`src/rtl/st_align_if.sv`:
```
// Store-side bus bundle for st_align: MEM-stage store request plus dmem write port.
// st_misaligned exists only when ST_MISALIGN_TRAP_EN is defined.
interface st_align_if #(
    parameter int ADDR_W = 32
);
    logic              st_valid;
    logic              st_ready;
    logic [ADDR_W-1:0] st_addr;
    logic [31:0]       st_data;
    logic [2:0]        st_funct3;
    logic              mem_req_valid;
    logic              mem_req_ready;
    logic [ADDR_W-3:0] mem_addr;
    logic [31:0]       mem_wdata;
    logic [3:0]        mem_we;
    logic              mem_ack;
    logic              st_done;
    logic              st_err;
`ifdef ST_MISALIGN_TRAP_EN
    logic              st_misaligned;
`endif

    // master: the core/memory environment; slave: the aligner itself.
    modport master (
        output st_valid, st_addr, st_data, st_funct3, mem_req_ready, mem_ack,
        input  st_ready, mem_req_valid, mem_addr, mem_wdata, mem_we, st_done, st_err
`ifdef ST_MISALIGN_TRAP_EN
        , input st_misaligned
`endif
    );

    modport slave (
        input  st_valid, st_addr, st_data, st_funct3, mem_req_ready, mem_ack,
        output st_ready, mem_req_valid, mem_addr, mem_wdata, mem_we, st_done, st_err
`ifdef ST_MISALIGN_TRAP_EN
        , output st_misaligned
`endif
    );
endinterface

```
`src/rtl/st_align.sv`:
```
// Store aligner: captures a store, lane-aligns data/byte-enables and runs the dmem write handshake.
// Optional misaligned-store trap is enabled by defining ST_MISALIGN_TRAP_EN.
module st_align #(
    parameter int ADDR_W  = 32,
    parameter int TIMEOUT = 15
) (
    input  logic      clk,
    input  logic      rst_n,
    st_align_if.slave bus
);

    typedef enum logic [1:0] {
        IDLE     = 2'd0,
        ISSUE    = 2'd1,
        WAIT_ACK = 2'd2
`ifdef ST_MISALIGN_TRAP_EN
        , TRAP   = 2'd3
`endif
    } state_t;

    state_t            state_q, state_d;
    logic [ADDR_W-3:0] addr_q, addr_d;
    logic [31:0]       wdata_q, wdata_d;
    logic [3:0]        we_q, we_d;
    logic [31:0]       sb_wdata;
    logic [31:0]       lane_wdata;
    logic [3:0]        lane_we;
    logic [1:0]        off;
    logic              timeout_hit;
    logic              misalign_cap;

    assign off = bus.st_addr[1:0];

    genvar gi;
    generate
        for (gi = 0; gi < 4; gi++) begin : g_sb_lane
            assign sb_wdata[8*gi +: 8] = bus.st_data[7:0];
        end
    endgenerate

    always_comb begin
        lane_we    = 4'b1111;
        lane_wdata = bus.st_data;
        case (bus.st_funct3)
            3'b000: begin
                lane_we    = 4'b0001 << off;
                lane_wdata = sb_wdata;
            end
            3'b001: begin
                // Offset 11 falls back to the upper half, matching the load-side rule.
                case (off)
                    2'b00: begin
                        lane_we    = 4'b0011;
                        lane_wdata = {16'h0000, bus.st_data[15:0]};
                    end
                    2'b01: begin
                        lane_we    = 4'b0110;
                        lane_wdata = {8'h00, bus.st_data[15:0], 8'h00};
                    end
                    default: begin
                        lane_we    = 4'b1100;
                        lane_wdata = {bus.st_data[15:0], 16'h0000};
                    end
                endcase
            end
            default: ;
        endcase
    end

`ifdef ST_MISALIGN_TRAP_EN
    assign misalign_cap = (bus.st_funct3 == 3'b001) ? off[0] :
                          (bus.st_funct3 != 3'b000) && (off != 2'b00);
`else
    assign misalign_cap = 1'b0;
`endif

    generate
        if (TIMEOUT > 0) begin : g_timeout
            localparam int CNT_W = $clog2(TIMEOUT + 1);
            logic [CNT_W-1:0] cnt_q, cnt_d;

            // cnt_q counts completed WAIT_ACK cycles, so the current cycle number is cnt_q+1.
            assign timeout_hit = (state_q == WAIT_ACK) && (cnt_q == CNT_W'(TIMEOUT - 1));

            always_comb begin
                cnt_d = '0;
                if (state_q == WAIT_ACK) begin
                    cnt_d = cnt_q + 1'b1;
                end
            end

            always_ff @(posedge clk or negedge rst_n) begin
                if (!rst_n) begin
                    cnt_q <= '0;
                end else begin
                    cnt_q <= cnt_d;
                end
            end
        end else begin : g_no_timeout
            assign timeout_hit = 1'b0;
        end
    endgenerate

    always_comb begin
        state_d            = state_q;
        addr_d             = addr_q;
        wdata_d            = wdata_q;
        we_d               = we_q;
        bus.st_ready       = 1'b0;
        bus.mem_req_valid  = 1'b0;
        bus.st_done        = 1'b0;
        bus.st_err         = 1'b0;
`ifdef ST_MISALIGN_TRAP_EN
        bus.st_misaligned  = 1'b0;
`endif
        case (state_q)
            IDLE: begin
                bus.st_ready = 1'b1;
                if (bus.st_valid) begin
                    addr_d  = bus.st_addr[ADDR_W-1:2];
                    wdata_d = lane_wdata;
                    we_d    = lane_we;
`ifdef ST_MISALIGN_TRAP_EN
                    state_d = misalign_cap ? TRAP : ISSUE;
`else
                    state_d = ISSUE;
`endif
                end
            end
            ISSUE: begin
                bus.mem_req_valid = 1'b1;
                if (bus.mem_req_ready) begin
                    if (bus.mem_ack) begin
                        bus.st_done = 1'b1;
                        state_d     = IDLE;
                    end else begin
                        state_d     = WAIT_ACK;
                    end
                end
            end
            WAIT_ACK: begin
                if (bus.mem_ack) begin
                    bus.st_done = 1'b1;
                    state_d     = IDLE;
                end else if (timeout_hit) begin
                    bus.st_err  = 1'b1;
                    state_d     = IDLE;
                end
            end
`ifdef ST_MISALIGN_TRAP_EN
            TRAP: begin
                bus.st_misaligned = 1'b1;
                state_d           = IDLE;
            end
`endif
            default: state_d = IDLE;
        endcase
    end

    // Byte enables are gated so they can only be seen alongside a live request.
    assign bus.mem_addr  = addr_q;
    assign bus.mem_wdata = wdata_q;
    assign bus.mem_we    = (state_q == ISSUE) ? we_q : 4'b0000;

    always_ff @(posedge clk or negedge rst_n) begin
        if (!rst_n) begin
            state_q <= IDLE;
            addr_q  <= '0;
            wdata_q <= '0;
            we_q    <= '0;
        end else begin
            state_q <= state_d;
            addr_q  <= addr_d;
            wdata_q <= wdata_d;
            we_q    <= we_d;
        end
    end

    logic unused_ok;
    assign unused_ok = misalign_cap;

endmodule

```
`src/flat_wrapper.sv`:
```
// flat-port wrapper written by rule: the top's interface ports become plain ports
module st_align_flat 
#(
    parameter int ADDR_W  = 32,
    parameter int TIMEOUT = 15
)
  (clk, rst_n, bus_st_valid, bus_st_addr, bus_st_data, bus_st_funct3, bus_mem_req_ready, bus_mem_ack, bus_st_ready, bus_mem_req_valid, bus_mem_addr, bus_mem_wdata, bus_mem_we, bus_st_done, bus_st_err);
  st_align_if #(.ADDR_W(ADDR_W)) bus_i ();
  input  logic clk;
  input  logic rst_n;
  input wire logic [$bits(bus_i.st_valid)-1:0] bus_st_valid;
  input wire logic [$bits(bus_i.st_addr)-1:0] bus_st_addr;
  input wire logic [$bits(bus_i.st_data)-1:0] bus_st_data;
  input wire logic [$bits(bus_i.st_funct3)-1:0] bus_st_funct3;
  input wire logic [$bits(bus_i.mem_req_ready)-1:0] bus_mem_req_ready;
  input wire logic [$bits(bus_i.mem_ack)-1:0] bus_mem_ack;
  output wire logic [$bits(bus_i.st_ready)-1:0] bus_st_ready;
  output wire logic [$bits(bus_i.mem_req_valid)-1:0] bus_mem_req_valid;
  output wire logic [$bits(bus_i.mem_addr)-1:0] bus_mem_addr;
  output wire logic [$bits(bus_i.mem_wdata)-1:0] bus_mem_wdata;
  output wire logic [$bits(bus_i.mem_we)-1:0] bus_mem_we;
  output wire logic [$bits(bus_i.st_done)-1:0] bus_st_done;
  output wire logic [$bits(bus_i.st_err)-1:0] bus_st_err;
  assign bus_i.st_valid = bus_st_valid;
  assign bus_i.st_addr = bus_st_addr;
  assign bus_i.st_data = bus_st_data;
  assign bus_i.st_funct3 = bus_st_funct3;
  assign bus_i.mem_req_ready = bus_mem_req_ready;
  assign bus_i.mem_ack = bus_mem_ack;
  assign bus_st_ready = bus_i.st_ready;
  assign bus_mem_req_valid = bus_i.mem_req_valid;
  assign bus_mem_addr = bus_i.mem_addr;
  assign bus_mem_wdata = bus_i.mem_wdata;
  assign bus_mem_we = bus_i.mem_we;
  assign bus_st_done = bus_i.st_done;
  assign bus_st_err = bus_i.st_err;
  st_align #(.ADDR_W(ADDR_W), .TIMEOUT(TIMEOUT)) u_core (.clk(clk), .rst_n(rst_n), .bus(bus_i));
endmodule
```
`config.mk`:
```
export PLATFORM = asap7
export DESIGN_NAME = st_align_flat
export DESIGN_NICKNAME = d
export VERILOG_FILES = /design/src/rtl/st_align_if.sv /design/src/rtl/st_align.sv /design/src/flat_wrapper.sv
export SDC_FILE = /design/constraint.sdc
export NUM_CORES = 1
export LEC_CHECK = 0
export ABC_AREA = 1
export BUFFER_PORTS_ARGS = -buffer_cell BUFx2_ASAP7_75t_R
export CAP_MARGIN = 20
export CELL_PAD_IN_SITES_DETAIL_PLACEMENT = 1
export CELL_PAD_IN_SITES_GLOBAL_PLACEMENT = 1
export CORE_MARGIN = 1
export CORE_UTILIZATION = 37
export CORNER = BC
export DETAILED_ROUTE_END_ITERATION = 6
export PLACE_DENSITY = 0.78
export SYNTH_ARGS = -nofsm -noshare
export SYNTH_HDL_FRONTEND = slang
export SYNTH_SLANG_ARGS = --single-unit
```
`constraint.sdc`:
```
# times in ps, capacitances in fF
create_clock -name clk -period 150 [get_ports clk]
set_input_delay 7.5 -clock clk [delete_from_list [all_inputs] [get_ports clk]]
set_output_delay 7.5 -clock clk [all_outputs]
set_load 0.5 [all_outputs]
```
==> impl_summary.log, run 1 <==
INFO  metric die_area = 225.1 sq um
INFO  metric timing.reg2reg.worst_path_depth = 6
INFO  metric cts_made_buffers = 9
INFO  metric placement.io_buffers = 141
INFO  metric timing_max_transition_violations_final = 0
INFO  metric total_vias_in_the_final_route = 6,000
INFO  metric area.growth.synth_to_final = 60.85%
INFO  metric hold_path.startpoint = bus_st_data[10]
INFO  metric seq_area_frac_synth = 43.63%
INFO  metric outcome = finished, violations left
INFO  metric floorplan.die.height = 15.00 um
INFO  metric yosys_register_bits = 72
INFO  metric clockBufferDepth = 2
INFO  metric setup_repair_after_global_routing_missed_its_margin = yes
INFO  metric max_freq = 5668 MHz
INFO  metric fin_crit = 176.4 ps
INFO  metric synth-main-ff-cell = DFFASRHQNx1
INFO  metric route.detailed.wl_per_inst = 2.162 um
INFO  metric post-synth-top-count-cell = INVx1
INFO  metric synth_commonest_cells = 86 x INVx1, 83 x NOR2x1, 72 x DFFASRHQNx1
INFO  metric clockPowerShare = 15.4%
INFO  metric drv.max_cap_violation_count = 0
INFO  metric clkSinkCount = 72
INFO  metric setup_total_negative_slack = -392.7 ps
INFO  metric placeableCoreArea = 164.5 sq um
INFO  metric synthDominantAreaCellType = DFFASRHQNx1
INFO  metric dominant_cells_by_area_after_synthesis = DFFASRHQNx1 44%, NOR2x1 12%, AOI21x1 7.3%
INFO  metric cts_root_buffer = BUFx4
INFO  metric antennaDiodeCount = 0
INFO  metric synth_largest_type_area_fraction = 43.63%
INFO  metric holdCritPathClass = input port to flip-flop
INFO  metric ys.warnings.count = 1
INFO  metric detailedRoute.firstPassIterationCount = 4
INFO  metric setup.worst_path.start_class = flip-flop
INFO  metric crit_required = 143 ps
INFO  metric clkSlewWorstSetupHoldPaths = 17 ps
INFO  metric share_comb_of_total_power = 49.9%
INFO  metric number_of_global_route_vias_before_repair = 5,750
INFO  metric final_net_count = 967
INFO  metric post-route-worst-setup-slack = -26.44 ps
INFO  metric initial_core_util = 38.04%
INFO  metric total_switching_power = 1.343 mW
INFO  metric worst_clock_skew = 2.472 ps
INFO  metric crit_fanout = 4
INFO  metric maxSlewHeadroom = 65.91%
INFO  metric reg2reg_slack = -10 ps
INFO  metric syn-cell-area = 62.56 sq um
INFO  metric floorplan.rows = 47
INFO  metric drtAntennaViolNets = 0
INFO  metric nFillCells = 1,295
INFO  metric post-route-drc-count = 0
INFO  metric cts_tree = done
INFO  metric synth_instances = 471
INFO  metric dpl.hpwl = 1228 um
INFO  metric pwr_density_cell = 37,170 mW/mm^2
INFO  metric criticalPathCategory = flip-flop to output pin
INFO  metric setup_viol = 48
INFO  metric power_report.internal_total = 2.398 mW
INFO  metric arrival_time_of_the_worst_setup_path = 169 ps
INFO  metric m3_length = 1139 um
INFO  metric crit_path_end_kind = output pin
INFO  metric hold-path-endpoint = u_core.bus.mem_wdata[10]
INFO  metric postPlaceCellArea = 79.21 sq um
INFO  metric worstHoldPathCells = 6
INFO  metric vdd_drop_max = 9.562 mV
INFO  metric drt-vias-per-instance = 6.036
INFO  metric syn-mean-instance-area = 0.1328 sq um
INFO  metric timing.final.crit_share = 117.6%
INFO  metric ctsHtreeMaxLevel = 3
INFO  metric final_design_area_no_fill = 100.6 sq um
INFO  metric gp_congestion = 0.5621
INFO  metric critical_path.reg2reg.startpoint = u_core.state_q[0]
INFO  metric grt_first_pass_wirelength = 2999 um
INFO  metric detailedRoute.firstIterationViolations = 113
INFO  metric congestion_overflow_gr = 0
INFO  metric yosysUniqueCellTypes = 26
INFO  metric worst-slew-pin-transition = 109.1 ps
INFO  metric detail_route.wirelength = 2149 um
INFO  metric wl_m4 = 184 um
INFO  metric grt_start_max_net_pins = 44
INFO  metric power.leakage = 52.19 nW
INFO  metric post_route_cells_drive_above_1_share = 49.78%
INFO  metric final_hold_viol_count = 0
INFO  metric grt_util_all_layers = 10.46%
INFO  metric reg2reg_to = u_core.bus.mem_addr[1]
INFO  metric place_worst_setup_slack = 0.4424 ps
INFO  metric top_level_ports = 142
INFO  metric wl_m2 = 758 um
INFO  metric die-width = 15.00 um
INFO  metric swShare = 35.89%
INFO  metric failed_checks = setup timing
INFO  metric asyncSetResetFlopFracSynth = 100.0%
INFO  metric power_frac_seq = 34.7%
INFO  metric post-route-util = 61.19%
INFO  metric clkLatencyLatePin = 47 ps
[how the worst max path moves through the flow]
| stage | start | to | slack (ps) | cells past startpoint |
|---|---|---|---|---|
| after detailed placement | u_core.state_q[0] | u_core.bus.mem_wdata[19] | 0.4 | 4 |
| final | u_core.state_q[0] | bus_st_done | -26 | 5 |
| after CTS | u_core.state_q[0] | bus_st_done | -26 | 5 |
| after floorplan | u_core.state_q[1] | u_core.bus.mem_wdata[22] | -6 | 7 |
| after global placement | u_core.state_q[1] | u_core.bus.mem_wdata[31] | 3 | 4 |
| after global routing | u_core.state_q[1] | bus_st_err | -34 | 6 |
[routing by layer]
metal | GRT usage, % | vias to the layer above | part of all wire [%]
M4 | 2.818 | 70 | 8.6
M1 | - | 2248 | -
M2 | 22.09 | 3281 | 35
M3 | 22.69 | 401 | 53
M6 | 0 | 0 | 0
M5 | 3.149 | 0 | 3.1
M7 | 0 | - | 0
[power by group through the flow]
stage | clock network, mW | registers, mW | logic (mW)
after floorplan | 0 | 1.26 | 0.925
after global placement | 0 | 1.27 | 1.40
after detailed placement | 0 | 1.28 | 1.42
after CTS | 0.583 | 1.26 | 1.55
after global routing | 0.605 | 1.31 | 1.95
final | 0.575 | 1.30 | 1.87
[worst max-delay path, cell delays in order (launching register included)]
cell and delay (ps):
DFFASRHQNx1 46, BUFx3 21, INVx3 8, AND3x1 18
OA21x2 16, BUFx3 12
[cell usage in the layout, fill, tap and decap left out, types with 25 or more instances in the layout]
cell and count:
BUFx2 310, INVx1 84, DFFASRHQNx1 72, TIEHIx1 72
NOR2x1 57, AOI21x1 39, AO21x1 39, NAND2x1 33
NOR2x2 29, OAI21x1 25
[what timing repair did]
item	CTS	global route
endpoints found under the setup margin	16	74
endpoints found under the hold margin	139	14
hold buffers	161	14
pin swaps	3	6
setup buffers	6	7
gates cloned	0	10
resized for setup	12	74
[state kept, by name, summed over array words and instances (netlist names)]
signal                  flops
u_core.bus.mem_wdata       32
u_core.we_q                 4
u_core.bus.mem_addr        30
u_core.g_timeout.cnt_q      4
u_core.state_q              2
[logic make-up (layout without fill, tap and decap cells)]
family / Yosys count / in the layout / synth area share [%]
simple gates: 153 / 156 / 22.61
compound gates: 131 / 131 / 22.96
buf+inv: 114 / 469 / 10.74
flops: 72 / 72 / 43.63
other cells: 1 / 72 / 0.06991
[per-stage QoR]
step | std cells | total power, mW | hold WS (ps)
global route | 994 | 3.868 | 1.322
finish | 994 | 3.741 | 2.546
detailed placement | 780 | 2.697 | 22.45
CTS | 963 | 3.396 | -4.371
global placement | 780 | 2.672 | 22.32
floorplan | 542 | 2.185 | -9.404
[final cells by class]
cell class                      instances  area [sq um]  area share [%]
Multi-Input combinational cell        287         31.00           30.80
Tie cell                               72         3.149           3.130
Timing Repair Buffer                  365         30.49           30.30
Sequential cell                        72         27.29           27.12
Clock buffer                           15         1.925           1.912
Clock inverter                          1       0.07290         0.07244
Tap cell                               94         2.741           2.724
Inverter                               88         3.966           3.941
(Power assumes the default switching activity.)
==> run 2, diff against run 1 <==
CORE_UTILIZATION = 44   (was 37)
PLACE_DENSITY = 0.87   (was 0.78)
clock period = 220 ps   (was 150 ps; I/O delays follow)
==> run 2 against run 1 <==
Net effect:
- core utilization up 4.5 points
- final cell count down 6.3%
- largest power group unchanged
- critical path type is now flip-flop to flip-flop
- critical path depth unchanged
- first-iteration DRC count down 38%
- die area down 14%
- global-route usage up 1.9 points
- the flow now finishes without violations
- highest routed layer unchanged
- wire length down 11%
- flip-flop and latch count unchanged
- register-to-register slack better by 25 ps
==> impl_summary.log, run 2 (synthesis gave the netlist of run 1 again) <==
INFO  metric outcome = complete, no violations
INFO  metric pwr_density_cell = 26,250 mW/mm^2 (-29%)
INFO  metric total_vias_in_the_final_route = 5,660 (-5.7%)
INFO  metric largest_register_ffs = 32 (unchanged)
INFO  metric cts_root_buffer = BUFx4
INFO  metric hold-path-endpoint = u_core.bus.mem_wdata[22]
INFO  metric crit_fanout = 35 (+31)
INFO  metric number_of_resized_instances_in_the_post_cts_repair_step = 0 (-12)
INFO  metric clockBufferDepth = 2 (unchanged)
INFO  metric m3_length = 965 um (-15%)
INFO  metric setup_repair_after_global_routing_missed_its_margin = no
INFO  metric initial_core_util = 45.36% (+7.3 points)
INFO  metric post-route-drc-count = 0 (unchanged)
INFO  metric dpl.hpwl = 1173 um (-4.5%)
INFO  metric wl_m2 = 699 um (-7.8%)
INFO  metric final_hold_viol_count = 0 (unchanged)
INFO  metric final_net_count = 912 (-5.7%)
INFO  metric cts_tree = done
INFO  metric vdd_drop_max = 9.178 mV (-4.0%)
INFO  metric reg2reg_slack = 15 ps (+25 ps)
INFO  metric reg2reg_to = u_core.bus.mem_addr[0]
INFO  metric wl_m4 = 168 um (-8.7%)
INFO  metric placeableCoreArea = 137.9 sq um (-16%)
INFO  metric power.leakage = 42.72 nW (-18%)
INFO  metric arrival_time_of_the_worst_setup_path = 240 ps (+71 ps)
INFO  metric detailedRoute.firstIterationViolations = 70 (-38%)
INFO  metric clkSlewWorstSetupHoldPaths = 20 ps (+3 ps)
INFO  metric area.growth.synth_to_final = 44.81%
INFO  metric drv.max_cap_violation_count = 0 (unchanged)
INFO  metric critical_path.reg2reg.startpoint = u_core.state_q[0]
INFO  metric clkSinkCount = 72 (unchanged)
INFO  metric top_level_ports = 142 (unchanged)
INFO  metric ctsHtreeMaxLevel = 3 (unchanged)
INFO  metric worst_clock_skew = 3.010 ps (+0.5383 ps)
INFO  metric setup_total_negative_slack = 0 ps (+392.7 ps)
INFO  metric crit_path_end_kind = flip-flop
INFO  metric max_freq = 4867 MHz
INFO  metric setup.worst_path.start_class = flip-flop
INFO  metric criticalPathCategory = flip-flop to flip-flop
INFO  metric multi_input_comb_area = 28.62 sq um (-7.7%)
INFO  metric drt-vias-per-instance = 6.079 (+0.72%)
INFO  metric holdCritPathClass = input port to flip-flop
INFO  metric detail_route.wirelength = 1905 um (-11%)
INFO  metric grt_first_pass_wirelength = 3014 um (+0.50%)
INFO  metric floorplan.rows = 43 (-8.5%)
INFO  metric hold_path.startpoint = bus_st_data[22]
INFO  metric footprint_of_the_flip_flops_and_latches = 27.29 sq um (unchanged)
INFO  metric timing.final.crit_share = 93.39%
INFO  metric antennaDiodeCount = 0 (unchanged)
INFO  metric floorplan.die.height = 13.92 um (-7.2%)
INFO  metric die_area = 193.9 sq um (-14%)
INFO  metric route.detailed.wl_per_inst = 2.046 um (-5.4%)
INFO  metric worstHoldPathCells = 6 (unchanged)
INFO  metric timing.reg2reg.worst_path_depth = 5 (-1)
INFO  metric gp_congestion = 0.5747 (+2.2%)
INFO  metric placement.io_buffers = 141 (unchanged)
INFO  metric maxSlewHeadroom = 69.67% (+3.8 points)
INFO  metric setup_viol = 0 (-100%)
INFO  metric die-width = 13.92 um (-7.2%)
INFO  metric p_total = 2.378 mW (-36%)
INFO  metric grt_util_all_layers = 12.34% (+1.9 points)
INFO  metric worst-slew-pin-transition = 97.05 ps (-12.03 ps)
INFO  metric grt_start_max_net_pins = 44 (unchanged)
INFO  metric post_route_cells_drive_above_1_share = 42.60% (-7.2 points)
INFO  metric most-common-layout-cells = 302 x BUFx2, 86 x INVx1, 83 x NOR2x1
INFO  metric drtAntennaViolNets = 0 (unchanged)
INFO  metric nFillCells = 1,196 (-7.6%)
INFO  metric layout_commonest_cell = BUFx2
INFO  metric clkLatencyLatePin = 48 ps (about the same)
INFO  metric number_of_global_route_vias_before_repair = 5,705 (-0.78%)
INFO  metric timing_max_transition_violations_final = 0 (unchanged)
INFO  metric detailedRoute.firstPassIterationCount = 2 (-2)
INFO  metric fin_crit = 205.5 ps
INFO  metric cts_made_buffers = 9 (unchanged)
INFO  metric congestion_overflow_gr = 0 (unchanged)
INFO  metric crit_required = 255 ps (+112 ps)
-- run 2: cell type report --
| type | instances | area share [%] |
|---|---|---|
| timing repair buffer | 313 | 25.75 |
| tap | 86 | 2.768 |
| sequential | 72 | 30.13 |
| tie | 72 | 3.476 |
| clock buffer | 12 | 1.658 |
| clock inverter | 4 | 0.3379 |
| inverter | 88 | 4.297 |
| multi-input combinational | 284 | 31.59 |
-- run 2: power by group --
group          switching [mW]  internal, mW  total [mW]
logic                   0.543         0.598        1.14
clock network           0.187         0.179       0.366
registers               0.129         0.743       0.872
total                   0.859          1.52        2.38
-- run 2: repair_timing --
action | 4_1_cts | 5_1_grt
hold buffers | 157 | 4
setup buffers | 0 | 0
hold endpoints to repair | 96 | 3
-- run 2: worst max path at each step --
stage,startpoint,endpoint,slack (ps),cells after the start
2_1_floorplan,u_core.state_q[1],u_core.bus.mem_wdata[22],62,7
3_3_place_gp,u_core.state_q[0],u_core.bus.mem_addr[27],42,4
3_5_place_dp,u_core.state_q[0],u_core.bus.mem_addr[3],39,4
4_1_cts,u_core.state_q[0],bus_st_done,19,4
5_1_grt,u_core.state_q[0],u_core.bus.mem_addr[12],8,5
6_report,u_core.state_q[0],u_core.bus.mem_addr[0],15,5
-- run 2: routing by layer --
layer  vias up  share of wire, %  global-route usage, %
M7           -                 0                      0
M6           0                 0                      0
M5           0               3.8                  3.767
M4          73               8.8                  3.242
M3         374                51                  26.30
M2        3081                37                  26.76
M1        2132                 -                      -
-- run 2: through the flow --
step	cells	utilization [%]	worst slack [ps]	hold slack [ps]	area [sq um]
after floorplan	542	-	62.49	-5.904	65.67
after global placement	754	55.87	42.19	25.85	77.06
after detailed placement	754	55.87	38.99	26.03	77.06
after CTS	927	65.48	18.96	-14.07	90.31
after global routing	931	65.69	8.347	0.005287	90.60
final	931	65.69	14.53	0.5464	90.60
-- run 2: critical path, cell delays in order (launching register included) --
cell and delay [ps]:
DFFASRHQNx1 58, AND3x4 45, BUFx6f 30, NOR2x1 15
AO21x1 14, BUFx2 13
==> run 3, diff against run 2 <==
CORE_UTILIZATION = 41   (was 44)
PLACE_DENSITY = not set   (was 0.87)
PLACE_DENSITY_LB_ADDON = 0.1   (was not set)
clock period = 218 ps   (was 220 ps; I/O delays follow)
==> run 3 against run 2 <==
Net effect:
- die area grew 6.2%
- clock skew shrank 0.79 ps
- core utilization shrank 4.4 points
- sequential power is essentially flat
- critical endpoint is now bus_st_done
- largest power group unchanged
==> impl_summary.log, run 3 (synthesis gave the netlist of run 1 again) <==
INFO  metric setup_total_negative_slack = 0 ps (unchanged)
INFO  metric total_vias_in_the_final_route = 5,555 (-1.9%)
INFO  metric vdd_drop_max = 5.226 mV (-43%)
INFO  metric setup.worst_path.start_class = flip-flop
INFO  metric use_m3 = 22.40% (-3.9 points)
INFO  metric grt.m4_usage = 2.931% (-0.31 points)
INFO  metric cts_made_buffers = 9 (unchanged)
INFO  metric fin_crit = 207.6 ps
INFO  metric grt_start_max_net_pins = 58 (+32%)
INFO  metric worst_path_largest_cell_delay = 62 ps (+4 ps)
INFO  metric clkSlewWorstSetupHoldPaths = 18 ps (-2 ps)
INFO  metric area.growth.synth_to_final = 46.47%
INFO  metric top_level_ports = 142 (unchanged)
INFO  metric route.detailed.wl_per_inst = 1.901 um (-7.1%)
INFO  metric setup_repair_after_global_routing_missed_its_margin = no
INFO  metric clockBufferDepth = 2 (unchanged)
INFO  metric setup_viol = 0 (unchanged)
INFO  metric max_freq = 4817 MHz
INFO  metric grt_util_all_layers = 10.69% (-1.7 points)
INFO  metric number_of_resized_instances_in_the_post_cts_repair_step = 0 (unchanged)
INFO  metric ctsHtreeMaxLevel = 3 (unchanged)
INFO  metric clkSinkCount = 72 (unchanged)
INFO  metric power.leakage = 43.51 nW (+1.8%)
INFO  metric congestion_overflow_gr = 0 (unchanged)
INFO  metric timing.reg2reg.worst_path_depth = 5 (unchanged)
INFO  metric dpl.hpwl = 1131 um (-3.5%)
INFO  metric grt_first_pass_wirelength = 2820 um (-6.4%)
INFO  metric drt-vias-per-instance = 5.910 (-2.8%)
INFO  metric critical_path.reg2reg.startpoint = u_core.state_q[0]
INFO  metric hold-path-endpoint = u_core.bus.mem_wdata[19]
INFO  metric nFillCells = 1,254 (+4.8%)
INFO  metric cts_root_buffer = BUFx4
INFO  metric buf_inv_on_cp = 2 (unchanged)
INFO  metric holdCritPathClass = input port to flip-flop
INFO  metric placement.io_buffers = 141 (unchanged)
INFO  metric antennaDiodeCount = 0 (unchanged)
INFO  metric detailedRoute.firstIterationViolations = 92 (+31%)
INFO  metric worstPathCellList = INVx1, NOR2x1, OA21x2, BUFx2
INFO  metric number_of_global_route_vias_before_repair = 5,495 (-3.7%)
INFO  metric drv.max_cap_violation_count = 0 (unchanged)
INFO  metric grt_use_m2 = 23.02% (-3.7 points)
INFO  metric clkLatencyLatePin = 47 ps (about the same)
INFO  metric crit_fanout = 7 (-80%)
INFO  metric die_area = 206.0 sq um (+6.2%)
INFO  metric maxSlewHeadroom = 63.45% (-6.2 points)
INFO  metric post_route_cells_drive_above_1_share = 42.94% (+0.34 points)
INFO  metric post-route-drc-count = 0 (unchanged)
INFO  metric worst-slew-pin-transition = 117.0 ps (+19.92 ps)
INFO  metric detailedRoute.firstPassIterationCount = 4 (+2)
INFO  metric crit_family = flip-flops
INFO  metric crit_path_top_delay_cell = DFFASRHQNx1
INFO  metric final_hold_viol_count = 0 (unchanged)
INFO  metric placeableCoreArea = 149.6 sq um (+8.5%)
INFO  metric outcome = complete, no violations
INFO  metric final_net_count = 917 (+0.55%)
INFO  metric post-route-util = 61.26% (-4.4 points)
INFO  metric die-width = 14.35 um (+3.1%)
INFO  metric most-common-layout-cells = 306 x BUFx2, 86 x INVx1, 83 x NOR2x1
INFO  metric initial_core_util = 41.82% (-3.5 points)
INFO  metric timing.final.crit_share = 95.23%
INFO  metric floorplan.rows = 45 (+4.7%)
INFO  metric floorplan.die.height = 14.35 um (+3.1%)
INFO  metric worstHoldPathCells = 6 (unchanged)
INFO  metric hold_path.startpoint = bus_st_data[19]
INFO  metric pwr_density_cell = 26,690 mW/mm^2 (+1.7%)
INFO  metric reg2reg_to = u_core.bus.mem_addr[1]
INFO  metric cts_tree = done
INFO  metric gp_congestion = 0.5546 (-3.5%)
INFO  metric crit_path_end_kind = output pin
INFO  metric gr-max-usage-layer = M2
INFO  metric largest_register_ffs = 32 (unchanged)
INFO  metric layout_commonest_cell = BUFx2
INFO  metric criticalPathCategory = flip-flop to output pin
INFO  metric reg2reg_slack = 13 ps (-2 ps)
INFO  metric worst_clock_skew = 2.218 ps (-0.7927 ps)
INFO  metric timing_max_transition_violations_final = 0 (unchanged)
INFO  metric multi_input_comb_area = 28.72 sq um (+0.36%)
INFO  metric drtAntennaViolNets = 0 (unchanged)
INFO  metric footprint_of_the_flip_flops_and_latches = 27.29 sq um (unchanged)
INFO  metric crit_required = 207 ps (-48 ps)
INFO  metric detail_route.wirelength = 1787 um (-6.2%)
INFO  metric arrival_time_of_the_worst_setup_path = 197 ps (-44 ps)
==> run 3: layer usage <==
metal,share of wire (%),wire length (um),vias up
M1,-,-,2144
M2,37,668,3016
M3,50,898,313
M4,7.9,142,82
M5,4.3,77,0
M6,0,0,0
M7,0,0,-
==> run 3: repair_timing <==
| action | 4_1_cts | 5_1_grt |
|---|---|---|
| endpoints found under the hold margin | 82 | 10 |
| hold buffers | 156 | 9 |
| setup buffers | 0 | 0 |
| setup endpoints to repair | 0 | 5 |
==> run 3: power breakdown <==
group          total [mW]  switching (mW)  internal (mW)
clock               0.431           0.192          0.238
combinational        1.14           0.530          0.611
sequential          0.875           0.125          0.750
==> run 3: worst max path at each step <==
stage / startpoint / to / slack, ps / cells after the start
6_report: u_core.state_q[0] / bus_st_done / 10 / 4
3_5_place_dp: u_core.state_q[0] / u_core.bus.mem_addr[26] / 29 / 4
3_3_place_gp: u_core.state_q[0] / u_core.bus.mem_addr[23] / 31 / 4
2_1_floorplan: u_core.state_q[1] / u_core.bus.mem_wdata[22] / 60 / 7
5_1_grt: u_core.state_q[0] / bus_st_done / 0.4 / 4
4_1_cts: u_core.state_q[0] / u_core.bus.mem_addr[26] / 14 / 5
==> run 3: cell type report <==
cell class	instances	share of cell area, %
clock buffer	14	2.148
clock inverter	2	0.2068
inverter	88	4.248
tie	72	3.437
sequential	72	29.79
multi-input combinational	285	31.34
timing repair buffer	317	25.97
tap	90	2.864
==> run 3: worst reg2reg max path, stage delays in order, from the launching register on <==
cell and delay, ps:
DFFASRHQNx1 62, AND3x4 39, BUFx24 37, NOR2x1 27, AO21x1 15, BUFx2 14
==> run 3: stage by stage <==
stage / power [mW] / cell area (sq um) / setup WS, ps / cells / hold WS (ps)
detailed placement: 1.822 / 77.35 / 28.91 / 758 / 18.26
global placement: 1.807 / 77.35 / 31.22 / 758 / 17.77
global route: 2.542 / 91.64 / 0.4020 / 940 / 0.3509
finish: 2.446 / 91.64 / 10.40 / 940 / 2.406
CTS: 2.425 / 90.88 / 14.17 / 930 / -14.82
floorplan: 1.491 / 65.67 / 60.49 / 542 / -6.004
